$ cat src/rtl/add_multiply_pkg.sv
// Shared widths and operand/result types for the add_multiply scheduler slice.
package add_multiply_pkg;

  localparam int W_IN  = 15;
  localparam int W_OUT = 31;

  typedef logic signed [W_IN-1:0]  operand_t;
  typedef logic signed [W_OUT-1:0] result_t;

endpackage

$ cat src/rtl/add_multiply_sched_if.sv
// Requester, datapath and result signals of add_multiply_sched bundled as one interface.
interface add_multiply_sched_if #(
  parameter int N   = 4,
  parameter int IDW = $clog2(N)
);
  import add_multiply_pkg::*;

  logic [N-1:0]      req_valid;
  logic [N-1:0]      req_ready;
  logic [N*W_IN-1:0] req_a;
  logic [N*W_IN-1:0] req_b;
  logic [N*W_IN-1:0] req_c;
  operand_t          op_a;
  operand_t          op_b;
  operand_t          op_c;
  logic              op_ce;
  result_t           op_y;
  logic              res_valid;
  logic              res_ready;
  logic [IDW-1:0]    res_id;
  result_t           res_y;

  modport master (
    output req_valid, req_a, req_b, req_c, op_y, res_ready,
    input  req_ready, op_a, op_b, op_c, op_ce, res_valid, res_id, res_y
  );

  modport slave (
    input  req_valid, req_a, req_b, req_c, op_y, res_ready,
    output req_ready, op_a, op_b, op_c, op_ce, res_valid, res_id, res_y
  );

endinterface

$ cat src/rtl/rr_arbiter.sv
// Requester arbiter: rotating round-robin when ADD_MULT_SCHED_RR_EN is defined,
// otherwise fixed priority with the lowest index winning.
module rr_arbiter #(
  parameter int N   = 4,
  parameter int IDW = $clog2(N)
) (
  input  logic           clk,
  input  logic           rst,
  input  logic [N-1:0]   req,
  input  logic           en,
  input  logic           advance,
  output logic [N-1:0]   grant,
  output logic [IDW-1:0] grant_id
);

  logic [IDW-1:0] ptr_s;
  logic [IDW-1:0] idx_s;
  logic           found_s;

`ifdef ADD_MULT_SCHED_RR_EN
  logic [IDW-1:0] ptr_q;
  logic [IDW-1:0] ptr_d;

  // Next search start: one past the requester that was just accepted.
  always_comb begin
    ptr_d = ptr_q;
    if (advance) begin
      ptr_d = (grant_id == IDW'(N - 1)) ? '0 : grant_id + IDW'(1);
    end else begin
      ptr_d = ptr_q;
    end
  end

  // Pointer register.
  always_ff @(posedge clk or posedge rst) begin
    if (rst) begin
      ptr_q <= '0;
    end else begin
      ptr_q <= ptr_d;
    end
  end

  assign ptr_s = ptr_q;
`else
  logic unused_s;

  assign ptr_s    = '0;
  assign unused_s = ^{clk, rst, advance};
`endif

  // First asserted request at or after ptr, wrapping modulo N.
  always_comb begin
    grant    = '0;
    grant_id = '0;
    found_s  = 1'b0;
    idx_s    = '0;
    for (int off = 0; off < N; off++) begin
      idx_s = IDW'((int'(ptr_s) + off) % N);
      if (en && !found_s && req[idx_s]) begin
        grant[idx_s] = 1'b1;
        grant_id     = idx_s;
        found_s      = 1'b1;
      end else begin
        found_s = found_s;
      end
    end
  end

endmodule

$ cat src/rtl/add_multiply_sched.sv
// Scheduler sharing one pipelined (A+B)*C datapath between N requesters.
// Arbitration mode selected by ADD_MULT_SCHED_RR_EN (see rr_arbiter).
module add_multiply_sched
  import add_multiply_pkg::*;
#(
  parameter int N   = 4,
  parameter int LAT = 3,
  parameter int IDW = $clog2(N)
) (
  input logic                 clk,
  input logic                 rst,
  add_multiply_sched_if.slave bus
);

  logic [N-1:0]            grant_s;
  logic [IDW-1:0]          grant_id_s;
  logic                    op_ce_s;
  logic                    accept_s;
  operand_t                op_a_s;
  operand_t                op_b_s;
  operand_t                op_c_s;
  logic [LAT-1:0]          vld_q;
  logic [LAT-1:0]          vld_d;
  logic [LAT-1:0][IDW-1:0] id_q;
  logic [LAT-1:0][IDW-1:0] id_d;

  // A pending result that is not being taken freezes the datapath and the tracker together.
  assign op_ce_s  = !vld_q[LAT-1] || bus.res_ready;
  assign accept_s = |(bus.req_valid & grant_s) && op_ce_s;

  rr_arbiter #(
    .N   (N),
    .IDW (IDW)
  ) u_arb (
    .clk      (clk),
    .rst      (rst),
    .req      (bus.req_valid),
    .en       (!rst),
    .advance  (accept_s),
    .grant    (grant_s),
    .grant_id (grant_id_s)
  );

  // Operand mux from the granted requester, zero when nobody is granted.
  always_comb begin
    op_a_s = '0;
    op_b_s = '0;
    op_c_s = '0;
    if (|grant_s) begin
      op_a_s = operand_t'(bus.req_a[int'(grant_id_s) * W_IN +: W_IN]);
      op_b_s = operand_t'(bus.req_b[int'(grant_id_s) * W_IN +: W_IN]);
      op_c_s = operand_t'(bus.req_c[int'(grant_id_s) * W_IN +: W_IN]);
    end else begin
      op_a_s = '0;
      op_b_s = '0;
      op_c_s = '0;
    end
  end

  // In-flight tracker: shifts in lockstep with the datapath clock enable.
  always_comb begin
    vld_d = vld_q;
    id_d  = id_q;
    if (op_ce_s) begin
      vld_d[0] = accept_s;
      id_d[0]  = grant_id_s;
      for (int i = 1; i < LAT; i++) begin
        vld_d[i] = vld_q[i-1];
        id_d[i]  = id_q[i-1];
      end
    end else begin
      vld_d = vld_q;
      id_d  = id_q;
    end
  end

  // Tracker registers; reset discards everything in flight.
  always_ff @(posedge clk or posedge rst) begin
    if (rst) begin
      vld_q <= '0;
      id_q  <= '0;
    end else begin
      vld_q <= vld_d;
      id_q  <= id_d;
    end
  end

  assign bus.req_ready = grant_s & {N{op_ce_s}};
  assign bus.op_a      = op_a_s;
  assign bus.op_b      = op_b_s;
  assign bus.op_c      = op_c_s;
  assign bus.op_ce     = op_ce_s;
  assign bus.res_valid = vld_q[LAT-1];
  assign bus.res_id    = id_q[LAT-1];
  assign bus.res_y     = bus.op_y;

endmodule

$ cat src/flat_wrapper.sv
// flat-port wrapper written by rule: the top's interface ports become plain ports
module add_multiply_sched_flat import add_multiply_pkg::*;
#(
  parameter int N   = 4,
  parameter int LAT = 3,
  parameter int IDW = $clog2(N)
)
  (clk, rst, bus_req_valid, bus_req_a, bus_req_b, bus_req_c, bus_op_y, bus_res_ready, bus_req_ready, bus_op_a, bus_op_b, bus_op_c, bus_op_ce, bus_res_valid, bus_res_id, bus_res_y);
  add_multiply_sched_if #(.N(N), .IDW(IDW)) bus_i ();
  input logic clk;
  input logic rst;
  input wire logic [$bits(bus_i.req_valid)-1:0] bus_req_valid;
  input wire logic [$bits(bus_i.req_a)-1:0] bus_req_a;
  input wire logic [$bits(bus_i.req_b)-1:0] bus_req_b;
  input wire logic [$bits(bus_i.req_c)-1:0] bus_req_c;
  input wire logic [$bits(bus_i.op_y)-1:0] bus_op_y;
  input wire logic [$bits(bus_i.res_ready)-1:0] bus_res_ready;
  output wire logic [$bits(bus_i.req_ready)-1:0] bus_req_ready;
  output wire logic [$bits(bus_i.op_a)-1:0] bus_op_a;
  output wire logic [$bits(bus_i.op_b)-1:0] bus_op_b;
  output wire logic [$bits(bus_i.op_c)-1:0] bus_op_c;
  output wire logic [$bits(bus_i.op_ce)-1:0] bus_op_ce;
  output wire logic [$bits(bus_i.res_valid)-1:0] bus_res_valid;
  output wire logic [$bits(bus_i.res_id)-1:0] bus_res_id;
  output wire logic [$bits(bus_i.res_y)-1:0] bus_res_y;
  assign bus_i.req_valid = bus_req_valid;
  assign bus_i.req_a = bus_req_a;
  assign bus_i.req_b = bus_req_b;
  assign bus_i.req_c = bus_req_c;
  assign bus_i.op_y = bus_op_y;
  assign bus_i.res_ready = bus_res_ready;
  assign bus_req_ready = bus_i.req_ready;
  assign bus_op_a = bus_i.op_a;
  assign bus_op_b = bus_i.op_b;
  assign bus_op_c = bus_i.op_c;
  assign bus_op_ce = bus_i.op_ce;
  assign bus_res_valid = bus_i.res_valid;
  assign bus_res_id = bus_i.res_id;
  assign bus_res_y = bus_i.res_y;
  add_multiply_sched #(.N(N), .LAT(LAT), .IDW(IDW)) u_core (.clk(clk), .rst(rst), .bus(bus_i));
endmodule
$ cat config.mk
export PLATFORM = ihp-sg13g2
export DESIGN_NAME = add_multiply_sched_flat
export DESIGN_NICKNAME = d
export VERILOG_FILES = /design/src/rtl/add_multiply_pkg.sv /design/src/rtl/add_multiply_sched_if.sv /design/src/rtl/rr_arbiter.sv /design/src/rtl/add_multiply_sched.sv /design/src/flat_wrapper.sv
export SDC_FILE = /design/constraint.sdc
export NUM_CORES = 1
export LEC_CHECK = 0
export BUFFER_PORTS_ARGS = -buffer_cell sg13g2_buf_4
export CORE_MARGIN = 35
export CORE_UTILIZATION = 40
export DETAILED_ROUTE_END_ITERATION = 16
export PLACE_DENSITY = 0.95
export SYNTH_ARGS = -nofsm -noshare
export SYNTH_HDL_FRONTEND = slang
export SYNTH_SLANG_ARGS = --single-unit
$ cat constraint.sdc
create_clock -name clk -period 1.2 [get_ports clk]
set_input_delay 0.12 -clock clk [delete_from_list [all_inputs] [get_ports clk]]
set_output_delay 0.12 -clock clk [all_outputs]
set_load 0.01 [all_outputs]
-- Word level (Yosys, flattened, before mapping)
Cells that the tools add are included.
- multipliers: 1
- shifts and indexed selects: 3
- multiplexer cells: 13
- bitwise operators: 2
- reductions and logical operators: 16
- operator list (kind ; number):
    60-bit by 32-bit variable part select with 15-bit output ; 3
    15-bit 2-to-1 mux ; 3
    4-bit AND ; 2
    1-bit logical AND ; 8
    4-bit OR reduction ; 2
    2-bit by 4-bit multiplier with 6-bit output, second input constant ; 1
    2-bit 2-to-1 mux ; 3
    1-bit logical NOT ; 5
    1-bit 2-to-1 mux ; 5
    4-bit 2-to-1 mux ; 1
    3-bit 2-to-1 mux ; 1
    1-bit logical OR ; 1
- flip-flop bits (word level): 9
- input port bits: 218
- output and inout port bits: 84
- word-level logic and storage cells: 39

-- Depth between registers and ports, before layout
Gate-level depths: netlist of the first run.
- depth in word-level cells: 18
- mapped depth: 6
- gate-level depth less buffers: 3

-- Modules after synthesis
A second synthesis of the first run with hierarchy kept.
- cells, all modules: 182
- area total of the unflattened synthesis: 3632.4 µm²
- modules (own cells, without submodules) (module ; times used ; cells an instance ; area an instance (µm²) ; sequential area each (µm²)):
    add_multiply_sched ; 1 ; 171 ; 3516.2 ; 440.9
    rr_arbiter ; 1 ; 11 ; 116.1 ; 0.0

-- Least setup slack after synthesis of the first run
OpenSTA, ideal clock, no wires.
- kind: in2out
- start: input rst
- end: output bus_op_a[0]
- arrival time: 0.644 ns
- required time: 1.080 ns
- setup slack: 0.436 ns
- cell stages on the path: 5
- buffers on the path: 2
- cells stage by stage: buf_8 -> nor2_2 -> buf_8 -> o21ai_1 -> o21ai_1
- longest elaborated chain between the ends: 18
- elaborated cells between the ends (all ways): 25
- classes of those cells: mul (1); shift (1); mux (11); reduce/logical (12)
- ends and longest elaborated chain (element ; line ; RTL):
    from (decl) ; flat_wrapper.sv:11 ; input logic rst;
    1-bit logical NOT * ; add_multiply_sched.sv:38 ; .en (!rst),
    1-bit logical AND ; rr_arbiter.sv:59 ; if (en && !found_s && req[idx_s]) begin
    1-bit 2-to-1 mux ; rr_arbiter.sv:59 ;
    1-bit logical NOT ; rr_arbiter.sv:59 ;
    1-bit logical AND (2 in series) ; rr_arbiter.sv:59 ;
    1-bit 2-to-1 mux ; rr_arbiter.sv:59 ;
    1-bit logical NOT ; rr_arbiter.sv:59 ;
    1-bit logical AND (2 in series) ; rr_arbiter.sv:59 ;
    1-bit 2-to-1 mux ; rr_arbiter.sv:59 ;
    1-bit logical NOT ; rr_arbiter.sv:59 ;
    1-bit logical AND (2 in series) ; rr_arbiter.sv:59 ;
    2-bit 2-to-1 mux ; rr_arbiter.sv:59 ;
    2-bit by 4-bit multiplier with 6-bit output ; add_multiply_sched.sv:50 ; op_a_s = operand_t'(bus.req_a[int'(grant_id_s) * W_IN +: W_IN]);
    60-bit by 32-bit variable part select with 15-bit output ; add_multiply_sched.sv:50 ;
    15-bit 2-to-1 mux * ; add_multiply_sched.sv:49 ; if (|grant_s) begin
    to (decl) ; flat_wrapper.sv:19 ; output wire logic [$bits(bus_i.op_a)-1:0] bus_op_a;
Mark *: on every way between the ends. The rest lies on a longest branch, timed or not.

-- Worst setup path after layout of the first run
- start: input bus_req_valid[2]
- end: output bus_op_c[7]
- longest elaborated chain between the ends: 9
- elaborated cells between the ends (all ways): 13
- classes of those cells: mul (1); shift (1); mux (6); reduce/logical (5)
- ends and longest elaborated chain (element ; line ; RTL):
    from (decl) ; flat_wrapper.sv:12 ; input wire logic [$bits(bus_i.req_valid)-1:0] bus_req_valid;
    1-bit logical AND * ; rr_arbiter.sv:59 ;
    1-bit 2-to-1 mux ; rr_arbiter.sv:59 ;
    1-bit logical NOT ; rr_arbiter.sv:59 ;
    1-bit logical AND (2 in series) ; rr_arbiter.sv:59 ;
    2-bit 2-to-1 mux ; rr_arbiter.sv:59 ;
    2-bit by 4-bit multiplier with 6-bit output ; add_multiply_sched.sv:52 ; op_c_s = operand_t'(bus.req_c[int'(grant_id_s) * W_IN +: W_IN]);
    60-bit by 32-bit variable part select with 15-bit output ; add_multiply_sched.sv:52 ;
    15-bit 2-to-1 mux * ; add_multiply_sched.sv:49 ;
    to (decl) ; flat_wrapper.sv:21 ; output wire logic [$bits(bus_i.op_c)-1:0] bus_op_c;
Marked as above.

==> summary.md, run 1 <==
| Metric | Value |
|---|---|
| Final #Nets | `around 800` |
| Vias/cell | `6.03` |
| Register-to-Register Path Depth | `4` |
| Ys flop type | `dfrbpq_1` |
| Crit path top cell by count | `buf_4` |
| Initial core utilization | `42.0%` |
| Synth cell count leaders | `o21ai_1 (80), a221oi_1 (45), buf_1 (36), nand2_1 (34), inv_1 (27)` |
| Tcrit/Tclk final | `94.0%` |
| Worst Hold Depth | `4` |
| Core area | `0.00930 mm2` |
| Clock slew at reported path FFs | `~40 ps` |
| Die height | `169 um` |
| # Taps | `0` |
| Yosys warnings | `1` |
| H-Tree Depth | `1` |
| CTS sink count | `9` |
| WL final | `22000 um` |
| Mapped cell area | `0.00390 mm2` |
| Largest net degree at the start of global routing | `9` |
| Final hold violation count | `0` |
| Setup-failing EPs final | `0` |
| Post-CTS setup repair buffer count | `0` |
| Ant. Diodes | `0` |
| Final HPWL DP | `20300 um` |
| CTS tree | `built` |
| Count of input and output buffers | `239` |
| Root Driver | `buf_4` |
| Synth area leaders | `o21ai_1 (19%), a221oi_1 (17%), dfrbpq_1 (11%), buf_8 (7.3%), buf_1 (6.7%)` |
| CTS buffer count | `3` |
| # resized after CTS | `0` |
| Status | `completed` |
| Clock Skew | `2.66 ps` |
| Crit-path cells | `buf_4 > nand2b_1 > buf_1 > a221oi_1 > a21o_1 > buf_4` |
| RR Startpoint | `u_core.vld_q[2]` |
| CP Class | `input pin to output pin` |
| Layout cell share with drive strength beyond 1 | `between 40% and 50%` |
| Post-route ant nets | `0` |
| WP buf/inv | `3` |
| Synth top area share | `18.6%` |
| Crit path launch type | `input pin` |
| Worst-case hold path end point | `u_core.id_q[1]` |
| Top-count cell post-synth | `o21ai_1` |
| Slew headroom | `approximately nine tenths` |
| Die Area | `0.0285 mm2` |
| Worst path max stage delay | `190 ps` |
| Worst Path Required | `about 1100 ps` |
| Post-CTS Hold Buffers | `0` |
| Sequential fraction of the synthesis area | `11.3%` |
| Cell family with most CP delay | `buffers and inverters` |
| Synth Instances | `349` |
| Fin crit period | `approximately 1100 ps` |
| Synth area leader | `o21ai_1` |
| Critical path's slowest cell | `nand2b_1` |
| First-pass GRT wire length | `30000 um` |
| PwrDens | `around 240 mW/mm2` |
| HP Start | `bus_req_valid[3]` |
| Post-synth cell types | `23` |
| Clock Path Buffers | `2` |
| R2R Setup Slk | `between 200 and 300 ps` |
| CP Capture Type | `output pin` |
| Max FO, Critical Path | `8` |
| DRT Pass-1 Iters | `5` |
| Wire length per cell | `38.1 um` |
| FF-to-FF End | `u_core.id_q[1]` |
| Lkg Pwr | `211 nW` |
| Pins over their fanout limit | `0` |
| Worst Max-Slew Pin Slew | `269 ps` |
| Synth Area per Inst | `between 10 and 15 um2` |
| Critical Path AT | `1010 ps` |
| # IOs | `roughly 300` |
| Total of max-cap violations | `0` |
| Overall global routing resource usage | `between 9 and 10%` |
| Area Overhead vs Synth | `83.3%` |
| Row count | `25` |
| Setup WS pre-CTS | `80.2 ps` |
| Fmax | `0.887 GHz` |
| Maximum VDD drop | `roughly 0.0052 V` |
| Final TNS setup | `0 ps` |
| DIE WIDTH | `169 um` |
| DRC Markers | `0` |
| Setup WS post-layout | `72.0 ps` |
| Iteration-0 DRC count of the detailed router | `396` |
| Routability cong. | `0.630` |
| RSZ-0062 raised after global routing | `false` |
| Number of fillers in the final layout | `435` |
| Register bit total from synthesis | `9` |
| Min-delay worst type | `input pin to register` |
| GRT overflow | `0` |
| Antenna violations before repair | `0` |
| Post-synthesis net count | `567` |
| Pins Over Slew Limit | `0` |
| Via Count | `3486` |
| Number of global-route vias before repair | `3459` |
| Clock Latency Late Sink | `~170 ps` |
-- kinds of logic (layout without fill, tap and decap cells) --
kind of cell / after synthesis / count (layout) / synth area share, %
mux: 5 / 5 / 2.32
compound gates: 151 / 151 / 42.7
simple gates: 86 / 86 / 19.7
flops: 9 / 9 / 11.3
buf+inv: 98 / 327 / 24.0
-- power breakdown --
| part | switching [mW] | internal (mW) | total (mW) |
|---|---|---|---|
| combinational | 0.407 | 0.605 | 1.01 |
| sequential | 0.0264 | 0.502 | 0.529 |
| clock | 0.0683 | 0.0941 | 0.162 |
| total | 0.502 | 1.20 | 1.70 |
-- per-layer routing --
metal / track usage [%] / wire length, um / vias to the layer above
Metal2: 23.4 / 10700 / 1628
Metal4: 0.277 / 781 / 5
Metal3: 16.4 / 10500 / 163
Metal1: - / - / 1690
Metal5: 0 / 22 / -
-- final cells by class --
| type | instances | area, um2 | area share, % |
|---|---|---|---|
| Inverter | 27 | 147 | 2.05 |
| Sequential cell | 9 | 441 | 6.16 |
| Timing Repair Buffer | 296 | 3990 | 55.8 |
| Clock inverter | 1 | 5.44 | 0.0761 |
| Clock buffer | 3 | 43.5 | 0.609 |
| Multi-Input combinational cell | 242 | 2520 | 35.3 |
-- stage by stage --
step                instances  hold WS (ps)  power (mW)  utilization, %  area [um2]
global route              578           237        1.80            76.9        7150
floorplan                 349           262       0.961               -        3900
finish                    578           239        1.70            76.9        7150
detailed placement        574           240        1.54            76.4        7100
global placement          574           240        1.51            76.4        7100
CTS                       578           235        1.70            76.9        7150
-- state kept, by name, indices dropped and copies added, names as in the netlist --
signal and cells:
u_core.bus.res_id 2, u_core.vld_q 3, u_core.id_q 4
-- worst register-to-register path, delay by kind of cell (launching register included) --
kind | cells | stage delay, ps
flip-flops | 1 | 180
buffers and inverters | 1 | 220
AND/OR/NAND/NOR | 2 | 310
AO/OA/AOI/OAI | 1 | 120
-- worst max-delay path by stage --
stage | from | to | slack, ps | cells after the start
after floorplan | rst | bus_op_a[0] | 440 | 5
after global placement | bus_req_valid[2] | bus_op_c[6] | 110 | 6
after detailed placement | bus_req_valid[3] | bus_op_b[3] | 80 | 6
after CTS | bus_req_valid[3] | bus_op_c[0] | 80 | 6
after global routing | bus_req_valid[3] | bus_op_c[4] | 4 | 6
final | bus_req_valid[2] | bus_op_c[7] | 70 | 6
-- cells in the final DEF (no fill, tap or decap), drive strengths merged --
cell type    n
a21o        14
a21oi       12
and2         1
nor4         3
or2          1
nor3        15
nor2        14
nand2b      15
buf        299
a221oi      45
nor2b        3
nand2       34
dfrbpq       9
o21ai       80
mux2         5
inv         28
Note: power is estimated with default switching activity, not from simulation.
==> run 2, diff against run 1 <==
==> constraint.sdc (replaced) <==
create_clock -name clk -period 1.4 [get_ports clk]
set_input_delay 0.14 -clock clk [delete_from_list [all_inputs] [get_ports clk]]
set_output_delay 0.14 -clock clk [all_outputs]
set_load 0.01 [all_outputs]
==> run 2 against run 1 <==
Effect of this change: global-route usage down 0.17 points; combinational power is 16% lower; die area stayed put; worst hold slack better by 12 ps; flip-flop and latch count unchanged; critical path depth stayed put; total power down 16%; via count shrank 0.92%; non-clock buffer count rose by 2; clock skew decreased by 0.53 ps.
==> summary.md, run 2 (same netlist as run 1, synthesis figures left out) <==
| Metric | Value |
|---|---|
| Final TNS setup | `0 ps (unchanged)` |
| Worst Max-Slew Pin Slew | `216 ps (-52.9 ps)` |
| # resized after CTS | `0 (unchanged)` |
| GRT overflow | `0 (unchanged)` |
| Number of flip-flops in the largest register | `4 (unchanged)` |
| Vias/cell | `5.96 (-1.3%)` |
| Maximum VDD drop | `0.00399 V (-24%)` |
| CP Class | `input pin to output pin` |
| Cell family with most CP delay | `buffers and inverters` |
| Clock Skew | `2.13 ps (-0.528 ps)` |
| RSZ-0062 raised after global routing | `false` |
| DIE WIDTH | `169 um (unchanged)` |
| Area Overhead vs Synth | `81.4%` |
| Crit-path cells | `buf_4 > nor2b_2 > buf_1 > a221oi_1 > o21ai_1 > buf_4` |
| # IOs | `302 (unchanged)` |
| CTS sink count | `9 (unchanged)` |
| Setup-failing EPs final | `0 (unchanged)` |
| CTS buffer count | `3 (unchanged)` |
| Number of global-route vias before repair | `3426 (-0.95%)` |
| Number of fillers in the final layout | `431 (-0.92%)` |
| Final HPWL DP | `20100 um (-0.90%)` |
| Post-CTS setup repair buffer count | `0 (unchanged)` |
| Routability cong. | `0.614 (-2.5%)` |
| Most frequent cells in the layout | `buf_4 (242), o21ai_1 (80), buf_1 (55)` |
| Layout cell share with drive strength beyond 1 | `44.1% (-2.2 points)` |
| H-Tree Depth | `1 (unchanged)` |
| Clock Path Buffers | `2 (unchanged)` |
| Worst path max stage delay | `220 ps (+30 ps)` |
| Crit path launch type | `input pin` |
| RR Startpoint | `u_core.vld_q[2]` |
| CP Capture Type | `output pin` |
| DRT Pass-1 Iters | `4 (-1)` |
| Largest net degree at the start of global routing | `9 (unchanged)` |
| Final hold violation count | `0 (unchanged)` |
| Lkg Pwr | `215 nW (+1.6%)` |
| Via Count | `3454 (-0.92%)` |
| Worst Setup SP | `bus_req_valid[3]` |
| Wire length per cell | `37.4 um (-1.7%)` |
| DRC Markers | `0 (unchanged)` |
| Initial core utilization | `42.0% (unchanged)` |
| Status | `completed` |
| PwrDens | `203 mW/mm2 (-15%)` |
| Root Driver | `buf_4` |
| Fin crit period | `1200 ps` |
| Setup WS pre-CTS | `214 ps (+134 ps)` |
| Critical path's slowest cell | `buf_1` |
| Clock Latency Late Sink | `160 ps (about the same)` |
| WP buf/inv | `3 (unchanged)` |
| Largest Register | `u_core.id_q` |
| Setup WS post-layout | `197 ps (+125 ps)` |
| Ant. Diodes | `0 (unchanged)` |
| Final #Nets | `799 (+0.25%)` |
| Die Area | `0.0285 mm2 (unchanged)` |
| Post-CTS Hold Buffers | `0 (unchanged)` |
| # Taps | `0 (unchanged)` |
| Pins over their fanout limit | `0 (unchanged)` |
| Fmax | `0.831 GHz` |
| Min-delay worst type | `input pin to register` |
| Total of max-cap violations | `0 (unchanged)` |
| Row count | `25 (unchanged)` |
| Crit path top cell by count | `buf_4` |
| Overall global routing resource usage | `9.67% (-0.17 points)` |
| Post-route ant nets | `0 (unchanged)` |
| Die height | `169 um (unchanged)` |
| Detail Route Metal3 WL | `10400 um (-0.83%)` |
| Worst Path Required | `1260 ps (+180 ps)` |
| Tcrit/Tclk final | `85.9%` |
| Metal4 wire length | `851 um (+9.0%)` |
| Clock slew at reported path FFs | `40 ps (about the same)` |
| Max FO, Critical Path | `8 (unchanged)` |
| Pins Over Slew Limit | `0 (unchanged)` |
| DRT Metal2 WL | `10500 um (-2.5%)` |
| Iteration-0 DRC count of the detailed router | `404 (+2.0%)` |
| CTS tree | `built` |
| HP Start | `bus_req_valid[3]` |
| Count of input and output buffers | `239 (unchanged)` |
| First-pass GRT wire length | `29700 um (-0.94%)` |
| Most common cell after layout, fill and taps aside | `buf_4` |
| Antenna violations before repair | `0 (unchanged)` |
| WL final | `21700 um (-1.4%)` |
| Core area | `0.00930 mm2 (unchanged)` |
| Critical Path AT | `1060 ps (+50 ps)` |
| Slew headroom | `91.4% (+2.1 points)` |
==> run 2: cell count changes in the layout (fill, tap and decap cells not counted) <==
cell   before  now
buf_2       8    3
buf_1      41   55
buf_4     246  242
buf_8       4    1
==> run 2: path summary, 6_finish.rpt <==
kind                              endpoint  cells after the start  slack, ps
setup / recovery               bus_op_c[6]                      6        200
hold / removal              u_core.id_q[1]                      4        250
setup reg to reg            u_core.id_q[2]                      3        450
hold reg to reg             u_core.id_q[0]                      2        300
max in group asynchronous   u_core.id_q[3]                      5        610
min in group asynchronous  u_core.vld_q[0]                      4        510
==> run 2: layer usage <==
metal,part of all wire [%],vias up,track usage (%)
Metal4,3.9,0,0.262
Metal1,-,1696,-
Metal5,0,-,0
Metal3,48,158,16.2
Metal2,48,1600,23.0
==> run 2: power by group <==
part           internal (mW)  total [mW]  switching, mW
clock network         0.0805       0.134         0.0535
logic                  0.507       0.850          0.343
registers              0.431       0.455         0.0241
total                   1.02        1.44          0.420
==> run 2: final cells by class <==
class | instances | area [um2] | share of cell area [%]
Timing Repair Buffer | 298 | 3920 | 55.4
Multi-Input combinational cell | 242 | 2520 | 35.6
Sequential cell | 9 | 441 | 6.23
Inverter | 27 | 147 | 2.08
Clock buffer | 3 | 43.5 | 0.615
Clock inverter | 1 | 5.44 | 0.0769
==> run 2: metrics by stage <==
stage	cells	power (mW)	instance area (um2)	hold slack [ps]	utilization, %
2_1_floorplan	349	0.824	3900	262	-
3_3_place_gp	576	1.28	7030	277	75.6
3_5_place_dp	576	1.31	7030	280	75.6
4_1_cts	580	1.45	7080	249	76.1
5_1_grt	580	1.52	7080	269	76.1
6_report	580	1.44	7080	251	76.1
==> run 2: worst reg2reg max path: stages (launching register included) <==
cell,delay [ps]
dfrbpq_1,200
nor2b_1,210
buf_1,220
mux2_1,200
==> run 3, diff against run 2 <==
==> constraint.sdc (replaced) <==
create_clock -name clk -period 1.4 [get_ports clk]
set_input_delay 0.07 -clock clk [delete_from_list [all_inputs] [get_ports clk]]
set_output_delay 0.07 -clock clk [all_outputs]
set_load 0.01 [all_outputs]
==> run 3 against run 2 <==
Effect of this change: via count is 0.23% higher; first-iteration DRC count is 3.7% lower; total power hardly changed; flip-flop and latch count stayed put; critical endpoint is now bus_op_b[8]; routed wire length is 0.76% higher; critical path type unchanged; worst hold slack worse by 110 ps; cell area is 0.23% higher.
==> summary.md, run 3 (same netlist as run 1, synthesis figures left out) <==
| Metric | Value |
|---|---|
| Worst Max-Slew Pin Slew | `392 ps (+176 ps)` |
| Antenna violations before repair | `0 (unchanged)` |
| Total of max-cap violations | `0 (unchanged)` |
| Final HPWL DP | `20200 um (+0.40%)` |
| Final core occ | `76.3% (+0.18 points)` |
| Wire length per cell | `38.0 um (+1.5%)` |
| Clock Latency Late Sink | `160 ps (about the same)` |
| First-pass GRT wire length | `29200 um (-1.6%)` |
| CTS buffer count | `3 (unchanged)` |
| Overall global routing resource usage | `9.63% (-0.048 points)` |
| Metal4 wire length | `669 um (-21%)` |
| Clock Skew | `0.400 ps (-1.73 ps)` |
| H-Tree Depth | `1 (unchanged)` |
| Most frequent cells in the layout | `buf_4 (245), o21ai_1 (80), a221oi_1 (45)` |
| Pins over their fanout limit | `0 (unchanged)` |
| CTS tree | `built` |
| Core area | `0.00930 mm2 (unchanged)` |
| Area Overhead vs Synth | `81.8%` |
| Lkg Pwr | `214 nW (-0.15%)` |
| Ant. Diodes | `0 (unchanged)` |
| Largest net degree at the start of global routing | `9 (unchanged)` |
| Die Area | `0.0285 mm2 (unchanged)` |
| Via Count | `3462 (+0.23%)` |
| GRT overflow | `0 (unchanged)` |
| CP Class | `input pin to output pin` |
| Most common cell after layout, fill and taps aside | `buf_4` |
| Crit-path cells | `buf_4 > buf_1 > nor2_2 > buf_2 > buf_1 > o21ai_1 > o21ai_1 > buf_4` |
| Tcrit/Tclk final | `84.8% (-1.1 points)` |
| Iteration-0 DRC count of the detailed router | `389 (-3.7%)` |
| Final hold violation count | `0 (unchanged)` |
| DIE WIDTH | `169 um (unchanged)` |
| CTS sink count | `9 (unchanged)` |
| Maximum VDD drop | `0.00354 V (-11%)` |
| Critical Path AT | `1120 ps (+60 ps)` |
| Final TNS setup | `0 ps (unchanged)` |
| Largest Register | `u_core.id_q` |
| Fmax | `0.842 GHz (+1.3%)` |
| Status | `completed` |
| Max FO, Critical Path | `8 (unchanged)` |
| Number of global-route vias before repair | `3251 (-5.1%)` |
| Row count | `25 (unchanged)` |
| DRT Pass-1 Iters | `4 (unchanged)` |
| Worst path max stage delay | `180 ps (-40 ps)` |
| Fin crit period | `1190 ps (-15.1 ps)` |
| Number of flip-flops in the largest register | `4 (unchanged)` |
| Layout cell share with drive strength beyond 1 | `45.8% (+1.7 points)` |
| Count of input and output buffers | `239 (unchanged)` |
| Clock Path Buffers | `2 (unchanged)` |
| Die height | `169 um (unchanged)` |
| Cell family with most CP delay | `buffers and inverters` |
| Min-delay worst type | `input pin to output pin` |
| Final #Nets | `795 (-0.50%)` |
| WL final | `21900 um (+0.76%)` |
| RSZ-0062 raised after global routing | `false` |
| DRC Markers | `0 (unchanged)` |
| Setup-failing EPs final | `0 (unchanged)` |
| Worst Path Required | `1330 ps (+70 ps)` |
| Initial core utilization | `42.0% (unchanged)` |
| Post-route ant nets | `0 (unchanged)` |
| WP buf/inv | `5 (+2)` |
| Routability cong. | `0.620 (+1.0%)` |
| DRT Metal2 WL | `10800 um (+3.0%)` |
| Detail Route Metal3 WL | `10400 um (about the same)` |
| Power consumption | `1.44 mW (about the same)` |
| PwrDens | `203 mW/mm2 (-0.16%)` |
| Post-CTS Hold Buffers | `0 (unchanged)` |
| Critical path's slowest cell | `nor2_2` |
| Post-CTS setup repair buffer count | `0 (unchanged)` |
| # Taps | `0 (unchanged)` |
| Root Driver | `buf_4` |
| Number of fillers in the final layout | `439 (+1.9%)` |
| Crit path launch type | `input pin` |
| CP Capture Type | `output pin` |
| # IOs | `302 (unchanged)` |
| Slew headroom | `84.4% (-7.0 points)` |
| # resized after CTS | `0 (unchanged)` |
| Vias/cell | `6.01 (+0.93%)` |
| Pins Over Slew Limit | `0 (unchanged)` |
-- run 3: path summary, 6_finish.rpt --
kind,from,endpoint,slack [ps],cells after the start
worst max-delay path,bus_req_valid[0],bus_op_b[8],210,8
worst min-delay path,bus_op_y[6],bus_res_y[6],140,0
worst max register to register,u_core.vld_q[2],u_core.id_q[1],480,4
worst min register to register,u_core.vld_q[1],u_core.vld_q[2],310,1
max in group asynchronous,rst,u_core.bus.res_id[1],820,4
min in group asynchronous,rst,u_core.vld_q[0],300,3
-- run 3: where the power goes --
part	switching (mW)	internal, mW	total, mW
clock	0.0549	0.0805	0.136
combinational	0.341	0.512	0.854
sequential	0.0202	0.431	0.451
-- run 3: metal layers --
layer / track usage [%] / vias to the layer above / part of all wire (%)
Metal1: - / 1687 / -
Metal2: 23.2 / 1626 / 49
Metal3: 15.9 / 145 / 47
Metal4: 0.108 / 4 / 3.1
Metal5: 0 / - / 0.13
-- run 3: worst register-to-register path, stage by stage (launching register included) --
cell,delay [ps]
dfrbpq_1,190
nor2b_1,200
buf_1,210
nor4_1,90
a21o_1,120
-- run 3: per-stage QoR --
stage          hold slack, ps  std cells  setup slack (ps)  cell area, um2
2_1_floorplan             207        349               649            3900
3_3_place_gp              140        572               306            7050
3_5_place_dp              140        572               257            7050
4_1_cts                   140        576               238            7100
5_1_grt                   140        576               144            7100
6_report                  140        576               212            7100
-- run 3: area by class of cell --
| class | instances | area [um2] | share of cell area (%) |
|---|---|---|---|
| Sequential cell | 9 | 441 | 6.21 |
| Multi-Input combinational cell | 242 | 2520 | 35.6 |
| Clock buffer | 3 | 43.5 | 0.614 |
| Timing Repair Buffer | 294 | 3940 | 55.5 |
| Inverter | 27 | 147 | 2.07 |
| Clock inverter | 1 | 5.44 | 0.0767 |
